--- config.mk ---
export PLATFORM = ihp-sg13g2
export DESIGN_NAME = ifetch_queue
export DESIGN_NICKNAME = d
export VERILOG_FILES = /design/src/rtl/ifq_pkg.sv /design/src/rtl/ifq_fifo.sv /design/src/rtl/ifetch_queue.sv
export SDC_FILE = /design/constraint.sdc
export NUM_CORES = 1
export LEC_CHECK = 0
export BUFFER_PORTS_ARGS = -buffer_cell sg13g2_buf_2
export CAP_MARGIN = 5
export CORE_MARGIN = 20
export CORE_UTILIZATION = 50
export CTS_CLUSTER_DIAMETER = 120
export DETAILED_ROUTE_END_ITERATION = 8
export GPL_TIMING_DRIVEN = 1
export HOLD_SLACK_MARGIN = 0.03
export PLACE_DENSITY = 0.79
export SLEW_MARGIN = 20
export SYNTH_ARGS = -nofsm -noshare
export SYNTH_HDL_FRONTEND = slang
export SYNTH_HIERARCHICAL = 1
export SYNTH_SLANG_ARGS = --single-unit
--- constraint.sdc ---
create_clock -name clock -period 2.2 [get_ports clock]
set_input_delay 0.44 -clock clock [delete_from_list [all_inputs] [get_ports clock]]
set_output_delay 0.44 -clock clock [all_outputs]
set_load 0.03 [all_outputs]
--- src/rtl/ifq_pkg.sv ---
// ifq_pkg: shared definitions for the instruction fetch queue.
//   - Default parameter constants for ifetch_queue.
//   - OP_J: primary opcode of the direct jump (J) instruction, bits [31:26].
//   - ifq_state_e: fetch control states (StBoot, StRun, StFlush).
//   - ifq_entry_t: one queue entry {instr, pcplus4}. pcplus4 is sized for the
//     widest supported XLEN (IFQ_XLEN_MAX); narrower builds zero-extend it.
package ifq_pkg;

  localparam int unsigned IFQ_XLEN_DEFAULT     = 32;
  localparam int unsigned IFQ_QDEPTH_DEFAULT   = 4;
  localparam int unsigned IFQ_RESET_PC_DEFAULT = 0;
  localparam int unsigned IFQ_XLEN_MAX         = 64;

  localparam logic [5:0] OP_J = 6'b000010;

  typedef enum logic [1:0] {
    StBoot,
    StRun,
    StFlush
  } ifq_state_e;

  typedef struct packed {
    logic [31:0]             instr;
    logic [IFQ_XLEN_MAX-1:0] pcplus4;
  } ifq_entry_t;

endpackage

--- src/rtl/ifq_fifo.sv ---
// ifq_fifo: synchronous FIFO of ifq_entry_t with a single-cycle flush.
// Ports:
//   clk_i    - clock, rising edge
//   rst_ni   - asynchronous active-low reset; empties the FIFO immediately
//   flush_i  - empties the FIFO at the next edge; overrides push and pop
//   push_i   - write wdata_i (ignored when full and not popping)
//   wdata_i  - entry to write
//   pop_i    - drop the head entry (ignored when empty)
//   head_o   - head entry, all-zero while empty
//   count_o  - occupancy, $clog2(Depth)+1 bits
// Depth must be a power of two so the pointers wrap naturally.
module ifq_fifo
  import ifq_pkg::*;
#(
  parameter int unsigned Depth = IFQ_QDEPTH_DEFAULT
) (
  input  logic                     clk_i,
  input  logic                     rst_ni,
  input  logic                     flush_i,
  input  logic                     push_i,
  input  ifq_entry_t               wdata_i,
  input  logic                     pop_i,
  output ifq_entry_t               head_o,
  output logic [$clog2(Depth):0]   count_o
);

  localparam int unsigned PtrW = $clog2(Depth);
  localparam int unsigned CntW = PtrW + 1;

  ifq_entry_t      mem_q [Depth];
  logic [PtrW-1:0] wr_ptr_q, wr_ptr_d;
  logic [PtrW-1:0] rd_ptr_q, rd_ptr_d;
  logic [CntW-1:0] count_q, count_d;
  logic            push_ok, pop_ok;

  always_comb begin
    pop_ok  = pop_i && (count_q != '0);
    // A full FIFO can still take a push when the head leaves in the same cycle.
    push_ok = push_i && ((count_q != CntW'(Depth)) || pop_ok);
  end

  always_comb begin
    wr_ptr_d = wr_ptr_q;
    rd_ptr_d = rd_ptr_q;
    count_d  = count_q;
    if (flush_i) begin
      wr_ptr_d = '0;
      rd_ptr_d = '0;
      count_d  = '0;
    end else begin
      if (push_ok) wr_ptr_d = wr_ptr_q + PtrW'(1);
      if (pop_ok)  rd_ptr_d = rd_ptr_q + PtrW'(1);
      unique case ({push_ok, pop_ok})
        2'b10:   count_d = count_q + CntW'(1);
        2'b01:   count_d = count_q - CntW'(1);
        default: count_d = count_q;
      endcase
    end
  end

  always_ff @(posedge clk_i or negedge rst_ni) begin
    if (!rst_ni) begin
      wr_ptr_q <= '0;
      rd_ptr_q <= '0;
      count_q  <= '0;
    end else begin
      wr_ptr_q <= wr_ptr_d;
      rd_ptr_q <= rd_ptr_d;
      count_q  <= count_d;
    end
  end

  // Storage needs no reset: nothing is visible until count_q says so.
  always_ff @(posedge clk_i) begin
    if (push_ok && !flush_i) mem_q[wr_ptr_q] <= wdata_i;
  end

  always_comb begin
    head_o  = (count_q != '0) ? mem_q[rd_ptr_q] : '0;
    count_o = count_q;
  end

endmodule

--- src/rtl/ifetch_queue.sv ---
// ifetch_queue: sequential instruction fetcher feeding a small decode queue.
// Issues word reads at fetch_pc while the queue plus the one in-flight read
// fit in QDEPTH, pushes each response {instr, addr+4} one cycle later and
// presents the head to decode. A taken-branch redirect empties the queue,
// drops the in-flight response and restarts fetch at the target after one
// FLUSH cycle.
// Parameters: XLEN (address width, 16..64), QDEPTH (power of 2, >= 2),
//             RESET_PC (first fetch address).
// Ports:
//   clock, reset             - rising-edge clock, async active-low reset
//   imem_req, imem_addr      - read request and word-aligned byte address
//   imem_rdata               - read data, one cycle after imem_req
//   redirect_valid/_pc       - taken branch and its target
//   id_valid, id_ready       - head valid / decode accepts head
//   id_instr, id_pcplus4     - head instruction and its PC+4
// Build option: define IFQ_JUMP_PREDECODE_EN to follow J instructions as
// they are pushed (fetch_pc <- jump target, sequential in-flight read
// killed); a same-cycle redirect wins. Without it J words are not examined.
module ifetch_queue
  import ifq_pkg::*;
#(
  parameter int unsigned     XLEN     = IFQ_XLEN_DEFAULT,
  parameter int unsigned     QDEPTH   = IFQ_QDEPTH_DEFAULT,
  parameter logic [XLEN-1:0] RESET_PC = XLEN'(IFQ_RESET_PC_DEFAULT)
) (
  input  logic            clock,
  input  logic            reset,
  output logic            imem_req,
  output logic [XLEN-1:0] imem_addr,
  input  logic [31:0]     imem_rdata,
  input  logic            redirect_valid,
  input  logic [XLEN-1:0] redirect_pc,
  output logic            id_valid,
  input  logic            id_ready,
  output logic [31:0]     id_instr,
  output logic [XLEN-1:0] id_pcplus4
);

  localparam int unsigned CntW = $clog2(QDEPTH) + 1;

  ifq_state_e      state_q, state_d;
  logic [XLEN-1:0] fetch_pc_q, fetch_pc_d;
  logic            inflight_q;
  logic            kill_q, kill_d;
  logic [CntW-1:0] count;
  logic [CntW:0]   occupancy;
  logic            push, pop;
  ifq_entry_t      push_entry, head_entry;

  // ---------------------------------------------------------------------
  // FSM: state register / next state / outputs
  // ---------------------------------------------------------------------
  always_ff @(posedge clock or negedge reset) begin
    if (!reset) state_q <= StBoot;
    else        state_q <= state_d;
  end

  always_comb begin
    state_d = state_q;
    if (redirect_valid) begin
      state_d = StFlush;
    end else begin
      unique case (state_q)
        StBoot:  state_d = StRun;
        StRun:   state_d = StRun;
        StFlush: state_d = StRun;
        default: state_d = StBoot;
      endcase
    end
  end

  always_comb begin
    // The in-flight read is counted so its response always has a free slot.
    occupancy = {1'b0, count} + (CntW + 1)'(inflight_q);
    imem_req  = (state_q == StRun) && (occupancy < (CntW + 1)'(QDEPTH)) && !redirect_valid;
    imem_addr = fetch_pc_q;
  end

  // ---------------------------------------------------------------------
  // Response path
  // ---------------------------------------------------------------------
  always_comb begin
    push               = inflight_q && !kill_q && !redirect_valid;
    pop                = id_valid && id_ready;
    push_entry.instr   = imem_rdata;
    // fetch_pc_q advanced by 4 when the read was issued, so it still holds
    // the responding address + 4 whenever a push is allowed.
    push_entry.pcplus4 = IFQ_XLEN_MAX'(fetch_pc_q);
  end

  ifq_fifo #(
    .Depth (QDEPTH)
  ) u_fifo (
    .clk_i   (clock),
    .rst_ni  (reset),
    .flush_i (redirect_valid),
    .push_i  (push),
    .wdata_i (push_entry),
    .pop_i   (pop),
    .head_o  (head_entry),
    .count_o (count)
  );

  always_comb begin
    id_valid   = (count != '0);
    id_instr   = head_entry.instr;
    id_pcplus4 = head_entry.pcplus4[XLEN-1:0];
  end

  if (XLEN < IFQ_XLEN_MAX) begin : g_pc_hi
    logic unused_pc_hi;
    assign unused_pc_hi = ^head_entry.pcplus4[IFQ_XLEN_MAX-1:XLEN];
  end

  // ---------------------------------------------------------------------
  // Jump predecode
  // ---------------------------------------------------------------------
`ifdef IFQ_JUMP_PREDECODE_EN
  logic            jump_hit;
  logic [XLEN-1:0] jump_target;

  assign jump_hit = push && (imem_rdata[31:26] == OP_J);

  if (XLEN > 28) begin : g_jt_wide
    assign jump_target = {fetch_pc_q[XLEN-1:28], imem_rdata[25:0], 2'b00};
  end else begin : g_jt_narrow
    assign jump_target = XLEN'({imem_rdata[25:0], 2'b00});
  end
`endif

  // ---------------------------------------------------------------------
  // Fetch PC and in-flight tracking
  // ---------------------------------------------------------------------
  always_comb begin
    fetch_pc_d = fetch_pc_q;
    kill_d     = 1'b0;
    if (redirect_valid) begin
      fetch_pc_d = redirect_pc & ~XLEN'(3);
    end else begin
      if (imem_req) fetch_pc_d = fetch_pc_q + XLEN'(4);
`ifdef IFQ_JUMP_PREDECODE_EN
      // The sequential read issued this cycle is dropped when it returns.
      if (jump_hit) begin
        fetch_pc_d = jump_target;
        kill_d     = 1'b1;
      end
`endif
    end
  end

  always_ff @(posedge clock or negedge reset) begin
    if (!reset) begin
      fetch_pc_q <= RESET_PC;
      inflight_q <= 1'b0;
      kill_q     <= 1'b0;
    end else begin
      fetch_pc_q <= fetch_pc_d;
      inflight_q <= imem_req;
      kill_q     <= kill_d;
    end
  end

endmodule

==> flow_metrics.env, run 1 <==
export IMPL_cts_root_buf="buf_8"
export IMPL_final_common_cell="dfrbpq_1"
export IMPL_wl_metal3_um=20500
export IMPL_die_w_um=265
export IMPL_wl_per_cell_um=29.4
export IMPL_clockBufferDepth=3
export IMPL_outcome="complete, no violations"
export IMPL_crit_path_top_delay_cell="buf_1"
export IMPL_vias=8637
export IMPL_critPathArrivalTime_ns=1.54
export IMPL_use_metal3_pct=13.9
export IMPL_layout_common_cells="dfrbpq_1, mux2_1, tiehi, buf_2, buf_1"
export IMPL_drtIter0Drc=391
export IMPL_drv_slew=0
export IMPL_path_cells="nor3_1 > buf_2 > buf_1 > buf_1 > nor2b_1 > buf_2"
export IMPL_num_rows=58
export IMPL_period_needed_ns=1.98
export IMPL_core_area_um2=49400
export IMPL_netlist_instances=987
export IMPL_worst_slack_ns=0.221
export IMPL_cts_buffers=46
export IMPL_yosysWarningCount=4
export IMPL_io_pin_count=166
export IMPL_timing_fmax_mhz=505
export IMPL_p_leak_nw=1380
export IMPL_grt_overflow=0
export IMPL_clock_sinks=296
export IMPL_grt_max_degree=9
export IMPL_track_usage_pct=8.29
export IMPL_post_cts_resized=0
export IMPL_worstSkewPairLatency_ns=0.31
export IMPL_cts_tree="built"
export IMPL_irDropWorstVdd_v=0.00584
export IMPL_hold_class="flop to flop"
export IMPL_first_pass_iters=4
export IMPL_dieArea_um2=70400
export IMPL_worstMarginPinSlew_ns=0.428
export IMPL_busiest_layer="Metal2"
export IMPL_cp_end_kind="output port"
export IMPL_synth_area_um2=25400
export IMPL_layout_drive_gt1_share_pct=15.5
export IMPL_hpwl_um=34300
export IMPL_power_density_nw_per_um2=437
export IMPL_cp_required_ns=1.76
export IMPL_drc=0
export IMPL_metal2_usage_pct=19.8
export IMPL_antenna_cells=0
export IMPL_vias_per_cell=5.71
export IMPL_grt_pass1_vias=9632
export IMPL_taps=0
export IMPL_cts_hold_buf=0
export IMPL_setup_tns_ns=0
export IMPL_dp_slack_ns=0.211
export IMPL_rsz0062_at_grt="false"
export IMPL_io_buffer_count=161
export IMPL_cts_max_level=3
export IMPL_crit_family="buffers and inverters"
export IMPL_clkTransAtPathRegs_ns=0.03
export IMPL_initial_utilization_pct=51.4
export IMPL_syn_to_final_growth_pct=21.2
export IMPL_hold_viol_final=0
export IMPL_path_class="flop to output port"
export IMPL_post_synth_cell_area_avg_um2=25.7
export IMPL_cp_max_fo=8
export IMPL_routed_wl_um=44400
export IMPL_die_y_um=265
export IMPL_antenna_found_initial=0
export IMPL_drtAntennaViolNets=0
export IMPL_startpoint_type="flop"
export IMPL_cpPeakStageDelay_ns=0.27
export IMPL_fillers=2263
export IMPL_fin_crit_sh_pct=89.9
export IMPL_drv_fanout=0
export IMPL_worstPathBufferInverterCount=4
export IMPL_maxCapViolCount=0
export IMPL_skew_ns=0.00959
export IMPL_post_cts_setup_buffers=0
export IMPL_metal4_length_um=682
export IMPL_grt_pass1_wl_um=68200
export IMPL_post_route_util_pct=62.3
export IMPL_routabilityCongestion=0.549
export IMPL_metal2_length_um=23300
export IMPL_use_metal4_pct=0.0308
export IMPL_relSlewSlack_pct=82.9
export IMPL_nets=1579
export IMPL_setup_violations=0
[per-stage QoR]
step	hold slack [ns]	cells	total power, mW	cell area (um^2)
2_1_floorplan	0.253	1251	8.73	27300
3_3_place_gp	0.260	1463	9.00	28700
3_5_place_dp	0.268	1463	9.03	28700
4_1_cts	0.276	1512	13.5	30800
5_1_grt	0.286	1512	13.8	30800
6_report	0.275	1512	13.5	30800
[final timing paths]
check / start / end / slack (ns) / depth (start not counted)
max: u_fifo/count_o[2] / id_pcplus4[0] / 0.22 / 6
min: state_q[0] / state_q[0] / 0.28 / 1
max reg2reg: u_fifo/count_o[2] / u_fifo/mem_q[2][31] / 0.37 / 8
min reg2reg: state_q[0] / state_q[0] / 0.28 / 1
max in group asynchronous: reset / state_q[0] / 1.35 / 3
min in group asynchronous: reset / imem_addr[20] / 0.37 / 1
[sequential cells by signal, summed over array words and instances, names as in the netlist]
name and count:
imem_addr 30, inflight_q 1, state_q 2, u_fifo/count_o 3
u_fifo/mem_q 256, u_fifo/rd_ptr_q 2, u_fifo/wr_ptr_q 2
[routing by layer]
metal	share of wire [%]	up-vias
Metal5	0.018	-
Metal4	1.5	4
Metal3	46	128
Metal2	52	3821
Metal1	-	4684
[layout make-up]
class                      instances  area [um^2]  share of cell area, %
clock buffer                      49         2030                   6.59
inverter                          13         70.8                  0.230
multi-input combinational        594         9740                   31.7
sequential                       296        14500                   47.1
tie                              266         1930                   6.28
timing repair buffer             294         2490                   8.10
[power breakdown]
group | switching [mW] | internal, mW
clock | 1.55 | 2.93
sequential | 0.167 | 7.81
combinational | 0.380 | 0.620
total | 2.09 | 11.4
Power figures use the tool's default switching activity.
==> run 2: changes to the inputs <==
--- a/config.mk
+++ b/config.mk
@@ -8,13 +8,13 @@
 export BUFFER_PORTS_ARGS = -buffer_cell sg13g2_buf_2
 export CAP_MARGIN = 5
 export CORE_MARGIN = 20
-export CORE_UTILIZATION = 50
+export CORE_UTILIZATION = 35
 export CTS_CLUSTER_DIAMETER = 120
 export DETAILED_ROUTE_END_ITERATION = 8
 export GPL_TIMING_DRIVEN = 1
 export HOLD_SLACK_MARGIN = 0.03
-export PLACE_DENSITY = 0.79
-export SLEW_MARGIN = 20
+export PLACE_DENSITY = 0.62
+export SLEW_MARGIN = 0
 export SYNTH_ARGS = -nofsm -noshare
 export SYNTH_HDL_FRONTEND = slang
 export SYNTH_HIERARCHICAL = 1
==> run 2 against run 1 <==
Against the previous run: global-route usage is 1.9 points lower; via count shrank 0.95%; clock skew down 0.0014 ns; setup slack better by 0.010 ns; critical path depth stayed put; clock-buffer cell count stayed put; sequential share of layout area fell by 0.15 points; cell count up 0.26%; register-to-register slack about the same; first-iteration DRC count shrank 28%; critical path type unchanged; highest routed layer is now Metal4.
==> flow_metrics.env, run 2 (synthesized netlist as in run 1, its figures left out) <==
export IMPL_outcome="complete, no violations"
export IMPL_hold_class="flop to flop"
export IMPL_layout_drive_gt1_share_pct=16.4
export IMPL_metal2_length_um=23700
export IMPL_wl_per_cell_um=30.7
export IMPL_setup_violations=0
export IMPL_metal4_length_um=142
export IMPL_post_route_util_pct=43.4
export IMPL_rsz0062_at_grt="false"
export IMPL_syn_to_final_growth_pct=21.5
export IMPL_die_y_um=309
export IMPL_max_flop_register="u_fifo/mem_q"
export IMPL_grt_max_degree=9
export IMPL_grt_overflow=0
export IMPL_vias=8555
export IMPL_timing_rr_start="u_fifo/count_o[2]"
export IMPL_clockBufferDepth=3
export IMPL_seqPwrFrac_pct=59.2
export IMPL_power_density_nw_per_um2=436
export IMPL_clock_sinks=296
export IMPL_worstSkewPairLatency_ns=0.31
export IMPL_io_buffer_count=161
export IMPL_nets=1583
export IMPL_cp_end_kind="output port"
export IMPL_crit_start="u_fifo/count_o[2]"
export IMPL_cts_buffers=46
export IMPL_p_switching_mw=2.10
export IMPL_routabilityCongestion=0.540
export IMPL_min_delay_start="state_q[0]"
export IMPL_switching_share_pct=15.6
export IMPL_drv_slew=0
export IMPL_fin_crit_sh_pct=89.5
export IMPL_hold_viol_final=0
export IMPL_post_cts_resized=0
export IMPL_clkTransAtPathRegs_ns=0.03
export IMPL_track_usage_pct=6.40
export IMPL_cts_max_level=3
export IMPL_skew_ns=0.00814
export IMPL_vias_per_cell=5.64
export IMPL_p_clk_share_pct=33.3
export IMPL_core_area_um2=71100
export IMPL_path_class="flop to output port"
export IMPL_io_pin_count=166
export IMPL_wl_metal3_um=22700
export IMPL_critPathArrivalTime_ns=1.53
export IMPL_drv_fanout=0
export IMPL_antenna_found_initial=0
export IMPL_largest_reg_flops=256
export IMPL_routed_wl_um=46500
export IMPL_combinationalPowerShare_pct=7.5
export IMPL_taps=0
export IMPL_relSlewSlack_pct=84.2
export IMPL_cts_hold_buf=0
export IMPL_grt_pass1_wl_um=70900
export IMPL_period_needed_ns=1.97
export IMPL_hpwl_um=35700
export IMPL_cp_required_ns=1.76
export IMPL_initial_utilization_pct=35.7
export IMPL_final_common_cell="dfrbpq_1"
export IMPL_first_pass_iters=4
export IMPL_maxCapViolCount=0
export IMPL_drc=0
export IMPL_startpoint_type="flop"
export IMPL_multiInputGateArea_um2=9740
export IMPL_timing_fmax_mhz=508
export IMPL_worst_hold_slack_ns=0.274
export IMPL_fillers=4080
export IMPL_dieArea_um2=95700
export IMPL_antenna_cells=0
export IMPL_drtAntennaViolNets=0
export IMPL_worstMarginPinSlew_ns=0.397
export IMPL_drtIter0Drc=281
export IMPL_regToRegSetupSlack_ns=0.38
export IMPL_layout_common_cells="dfrbpq_1, mux2_1, tiehi, buf_2, buf_1"
export IMPL_p_leak_nw=2720
export IMPL_irDropWorstVdd_v=0.00662
export IMPL_cts_root_buf="buf_8"
export IMPL_internal_power_mw=11.4
export IMPL_num_rows=70
export IMPL_cp_max_fo=8
export IMPL_cts_tree="built"
export IMPL_seqCellArea_um2=14500
export IMPL_grt_pass1_vias=9669
export IMPL_die_w_um=309
-- run 2: cell types whose count changed in the layout (fill, tap and decap cells not counted) --
cell | previous run | this run
buf_1 | 112 | 103
buf_2 | 180 | 188
buf_4 | 0 | 3
buf_8 | 11 | 13
-- run 2: stage by stage --
stage | instance area, um^2 | setup slack, ns | instances | power, mW | setup TNS, ns
global placement | 28800 | -0.00134 | 1465 | 9.02 | -0.00134
CTS | 30800 | 0.0959 | 1514 | 13.6 | 0
detailed placement | 28800 | -0.0414 | 1465 | 9.04 | -0.273
global route | 30900 | 0.0246 | 1516 | 13.9 | 0
floorplan | 27300 | 0.458 | 1251 | 8.73 | 0
finish | 30900 | 0.231 | 1516 | 13.5 | 0
-- run 2: final timing paths --
path	end	cells after the start
max in group asynchronous	imem_addr[8]	3
hold reg to reg	state_q[0]	1
min in group asynchronous	imem_addr[21]	1
hold / removal	state_q[0]	1
setup / recovery	id_pcplus4[30]	6
setup reg to reg	u_fifo/mem_q[1][78]	8
-- run 2: critical path, cell delays in order, from the launching register on --
cell and delay, ns:
dfrbpq_1 0.24, nor3_1 0.15, buf_1 0.19, buf_1 0.23, buf_1 0.22, nor2b_1 0.07, buf_2 0.12
-- run 2: per-layer routing --
layer | global-route usage [%] | vias to the layer above | share of wire, %
Metal1 | - | 4683 | -
Metal2 | 14.4 | 3833 | 51
Metal3 | 11.4 | 39 | 49
Metal4 | 0.0134 | 0 | 0.31
Metal5 | 0 | - | 0
-- run 2: cell type report --
type / count / share of cell area [%]
inverters: 13 / 0.229
clock buffers: 49 / 6.57
multi-input cells: 594 / 31.6
tie cells: 266 / 6.26
repair buffers: 298 / 8.40
flip-flops and latches: 296 / 47.0
-- run 2: power by group through the flow --
stage                     logic (mW)  clock network, mW  registers [mW]
final                           1.01               4.49            7.97
after global routing            1.09               4.77            8.00
after CTS                       1.01               4.58            7.97
after detailed placement        1.00                  0            8.03
after global placement         0.991                  0            8.02
after floorplan                0.683                  0            8.05
-- run 2: what timing repair did --
item / in CTS / in global routing
setup buffers: 0 / 2
setup endpoints to repair: 0 / 40
hold endpoints to repair: 0 / 0
==> run 3: changes to the inputs <==
--- a/config.mk
+++ b/config.mk
@@ -13,9 +13,8 @@
 export DETAILED_ROUTE_END_ITERATION = 8
 export GPL_TIMING_DRIVEN = 1
 export HOLD_SLACK_MARGIN = 0.03
-export PLACE_DENSITY = 0.62
+export PLACE_DENSITY = 0.63
 export SLEW_MARGIN = 0
 export SYNTH_ARGS = -nofsm -noshare
 export SYNTH_HDL_FRONTEND = slang
-export SYNTH_HIERARCHICAL = 1
 export SYNTH_SLANG_ARGS = --single-unit
==> run 3 against run 2 <==
Against the previous run: clock-buffer cell count unchanged; synthesized area decreased by 3.1%; via count decreased by 4.1%; critical path type unchanged; largest cell class unchanged; highest routed layer is now Metal5.
==> flow_metrics.env, run 3 <==
export IMPL_syn_to_final_growth_pct=21.7
export IMPL_cts_hold_buf=0
export IMPL_routed_wl_um=46600
export IMPL_crit_start="u_fifo.rd_ptr_q[0]"
export IMPL_dp_slack_ns=0.333
export IMPL_synth_top_area_share_pct=57.4
export IMPL_synth_cell_types=33
export IMPL_timing_fmax_mhz=497
export IMPL_post_cts_resized=0
export IMPL_taps=0
export IMPL_synth_flop_cell="dfrbpq_1"
export IMPL_p_leak_nw=2640
export IMPL_vias_per_cell=5.71
export IMPL_worst_hold_slack_ns=0.291
export IMPL_final_common_cell="dfrbpq_1"
export IMPL_cts_root_buf="buf_8"
export IMPL_cts_max_level=3
export IMPL_synth_area_um2=24600
export IMPL_power_density_nw_per_um2=467
export IMPL_holdPathEnd="imem_addr[22]"
export IMPL_netlist_instances=964
export IMPL_metal2_length_um=24200
export IMPL_first_pass_iters=4
export IMPL_clock_sinks=288
export IMPL_drtAntennaViolNets=0
export IMPL_final_cells=1435
export IMPL_yosysWarningCount=1
export IMPL_metal4_length_um=501
export IMPL_num_rows=69
export IMPL_timing_rr_start="imem_addr[7]"
export IMPL_wl_metal3_um=21800
export IMPL_yosys_area_top_type="dfrbpq_1"
export IMPL_ff2ff_path_depth=5
export IMPL_cts_tree="built"
export IMPL_drc=0
export IMPL_routabilityCongestion=0.545
export IMPL_grt_pass1_wl_um=69200
export IMPL_initial_utilization_pct=35.6
export IMPL_drv_fanout=0
export IMPL_seq_area_frac_synth_pct=57.4
export IMPL_hpwl_um=35500
export IMPL_io_buffer_count=159
export IMPL_drtIter0Drc=264
export IMPL_relSlewSlack_pct=83.2
export IMPL_dp_cells=1386
export IMPL_cp_max_fo=8
export IMPL_layout_common_cells="dfrbpq_1, tiehi, mux2_1, buf_2, buf_1"
export IMPL_hold_path_depth=3
export IMPL_grt_pass1_vias=9224
export IMPL_nets=1501
export IMPL_r2r_end="imem_addr[30]"
export IMPL_core_area_um2=69000
export IMPL_regToRegSetupSlack_ns=0.49
export IMPL_outcome="complete, no violations"
export IMPL_yosys_cell_count_top_type="dfrbpq_1"
export IMPL_setup_tns_ns=0
export IMPL_hold_class="input port to flop"
export IMPL_cp_required_ns=1.76
export IMPL_irDropWorstVdd_v=0.00863
export IMPL_setup_violations=0
export IMPL_drv_slew=0
export IMPL_ys_seq_elements=288
export IMPL_antenna_found_initial=0
export IMPL_largest_reg_flops=248
export IMPL_die_w_um=305
export IMPL_track_usage_pct=6.45
export IMPL_clkTransAtPathRegs_ns=0.03
export IMPL_io_pin_count=166
export IMPL_min_delay_start="redirect_pc[22]"
export IMPL_worstSkewPairLatency_ns=0.31
export IMPL_dpl_cell_area_um2=27900
export IMPL_path_class="flop to output port"
export IMPL_antenna_cells=0
export IMPL_finalInstanceArea_um2=29900
export IMPL_fin_crit_sh_pct=91.4
export IMPL_startpoint_type="flop"
export IMPL_post_route_util_pct=43.4
export IMPL_synth_common_cells="dfrbpq_1, mux2_1, and2_1"
export IMPL_grt_max_degree=9
export IMPL_layout_drive_gt1_share_pct=17.3
export IMPL_vias=8200
export IMPL_skew_ns=0.00473
export IMPL_clockBufferDepth=3
export IMPL_grt_overflow=0
export IMPL_wl_per_cell_um=32.5
export IMPL_max_flop_register="u_fifo.mem_q"
export IMPL_dieArea_um2=93100
export IMPL_worst_slack_ns=0.189
export IMPL_post_synth_cell_area_avg_um2=25.5
export IMPL_yosys_top_cells_area="dfrbpq_1, mux2_1, mux4_1"
export IMPL_period_needed_ns=2.01
export IMPL_post_cts_setup_buffers=0
export IMPL_cp_end_kind="output port"
export IMPL_cts_buffers=45
export IMPL_maxCapViolCount=0
export IMPL_critPathArrivalTime_ns=1.57
export IMPL_power_mw=14.0
export IMPL_worstMarginPinSlew_ns=0.422
export IMPL_die_y_um=305
export IMPL_hold_viol_final=0
export IMPL_rsz0062_at_grt="false"
run 3: how the worst max path moves through the flow:
stage                                to  slack, ns  depth (start not counted)
finish                   id_pcplus4[13]       0.19                          5
global route                id_instr[6]      0.007                          5
CTS                      id_pcplus4[13]       0.11                          5
detailed placement  u_fifo.mem_q[1][23]       0.33                          7
global placement    u_fifo.mem_q[1][12]       0.34                          7
floorplan                   id_instr[0]       0.65                          4
run 3: cell families (layout without fill, tap and decap cells):
logic type / count (synthesis) / after routing / synth area share, %
simple gates: 184 / 184 / 6.92
xor+xnor: 32 / 32 / 1.89
buf+inv: 112 / 333 / 4.58
mux: 307 / 307 / 27.7
other cells: 2 / 252 / 0.0590
compound gates: 39 / 39 / 1.46
flops: 288 / 288 / 57.4
run 3: power breakdown:
group / total, mW / internal (mW) / switching [mW]
Clock: 4.49 / 2.93 / 1.55
Combinational: 1.43 / 0.805 / 0.629
Sequential: 8.06 / 7.82 / 0.238
run 3: metal layers:
layer / share of wire, % / vias to the layer above / global-route usage [%]
Metal5: 0.015 / - / 0
Metal4: 1.1 / 2 / 0
Metal3: 47 / 74 / 11.0
Metal2: 52 / 3700 / 15.1
Metal1: - / 4424 / -
run 3: cell type report:
cell class                      count  area (um^2)
Sequential cell                   288        14100
Fill cell                        3970        39100
Tie cell                          252         1830
Inverter                            7         38.1
Clock buffer                       49         2030
Multi-Input combinational cell    562         9340
Timing Repair Buffer              277         2580
run 3: critical path: stages (launching register included):
cell	delay (ns)
dfrbpq_1	0.34
buf_8	0.17
buf_2	0.24
mux4_1	0.30
and2_1	0.09
buf_2	0.11
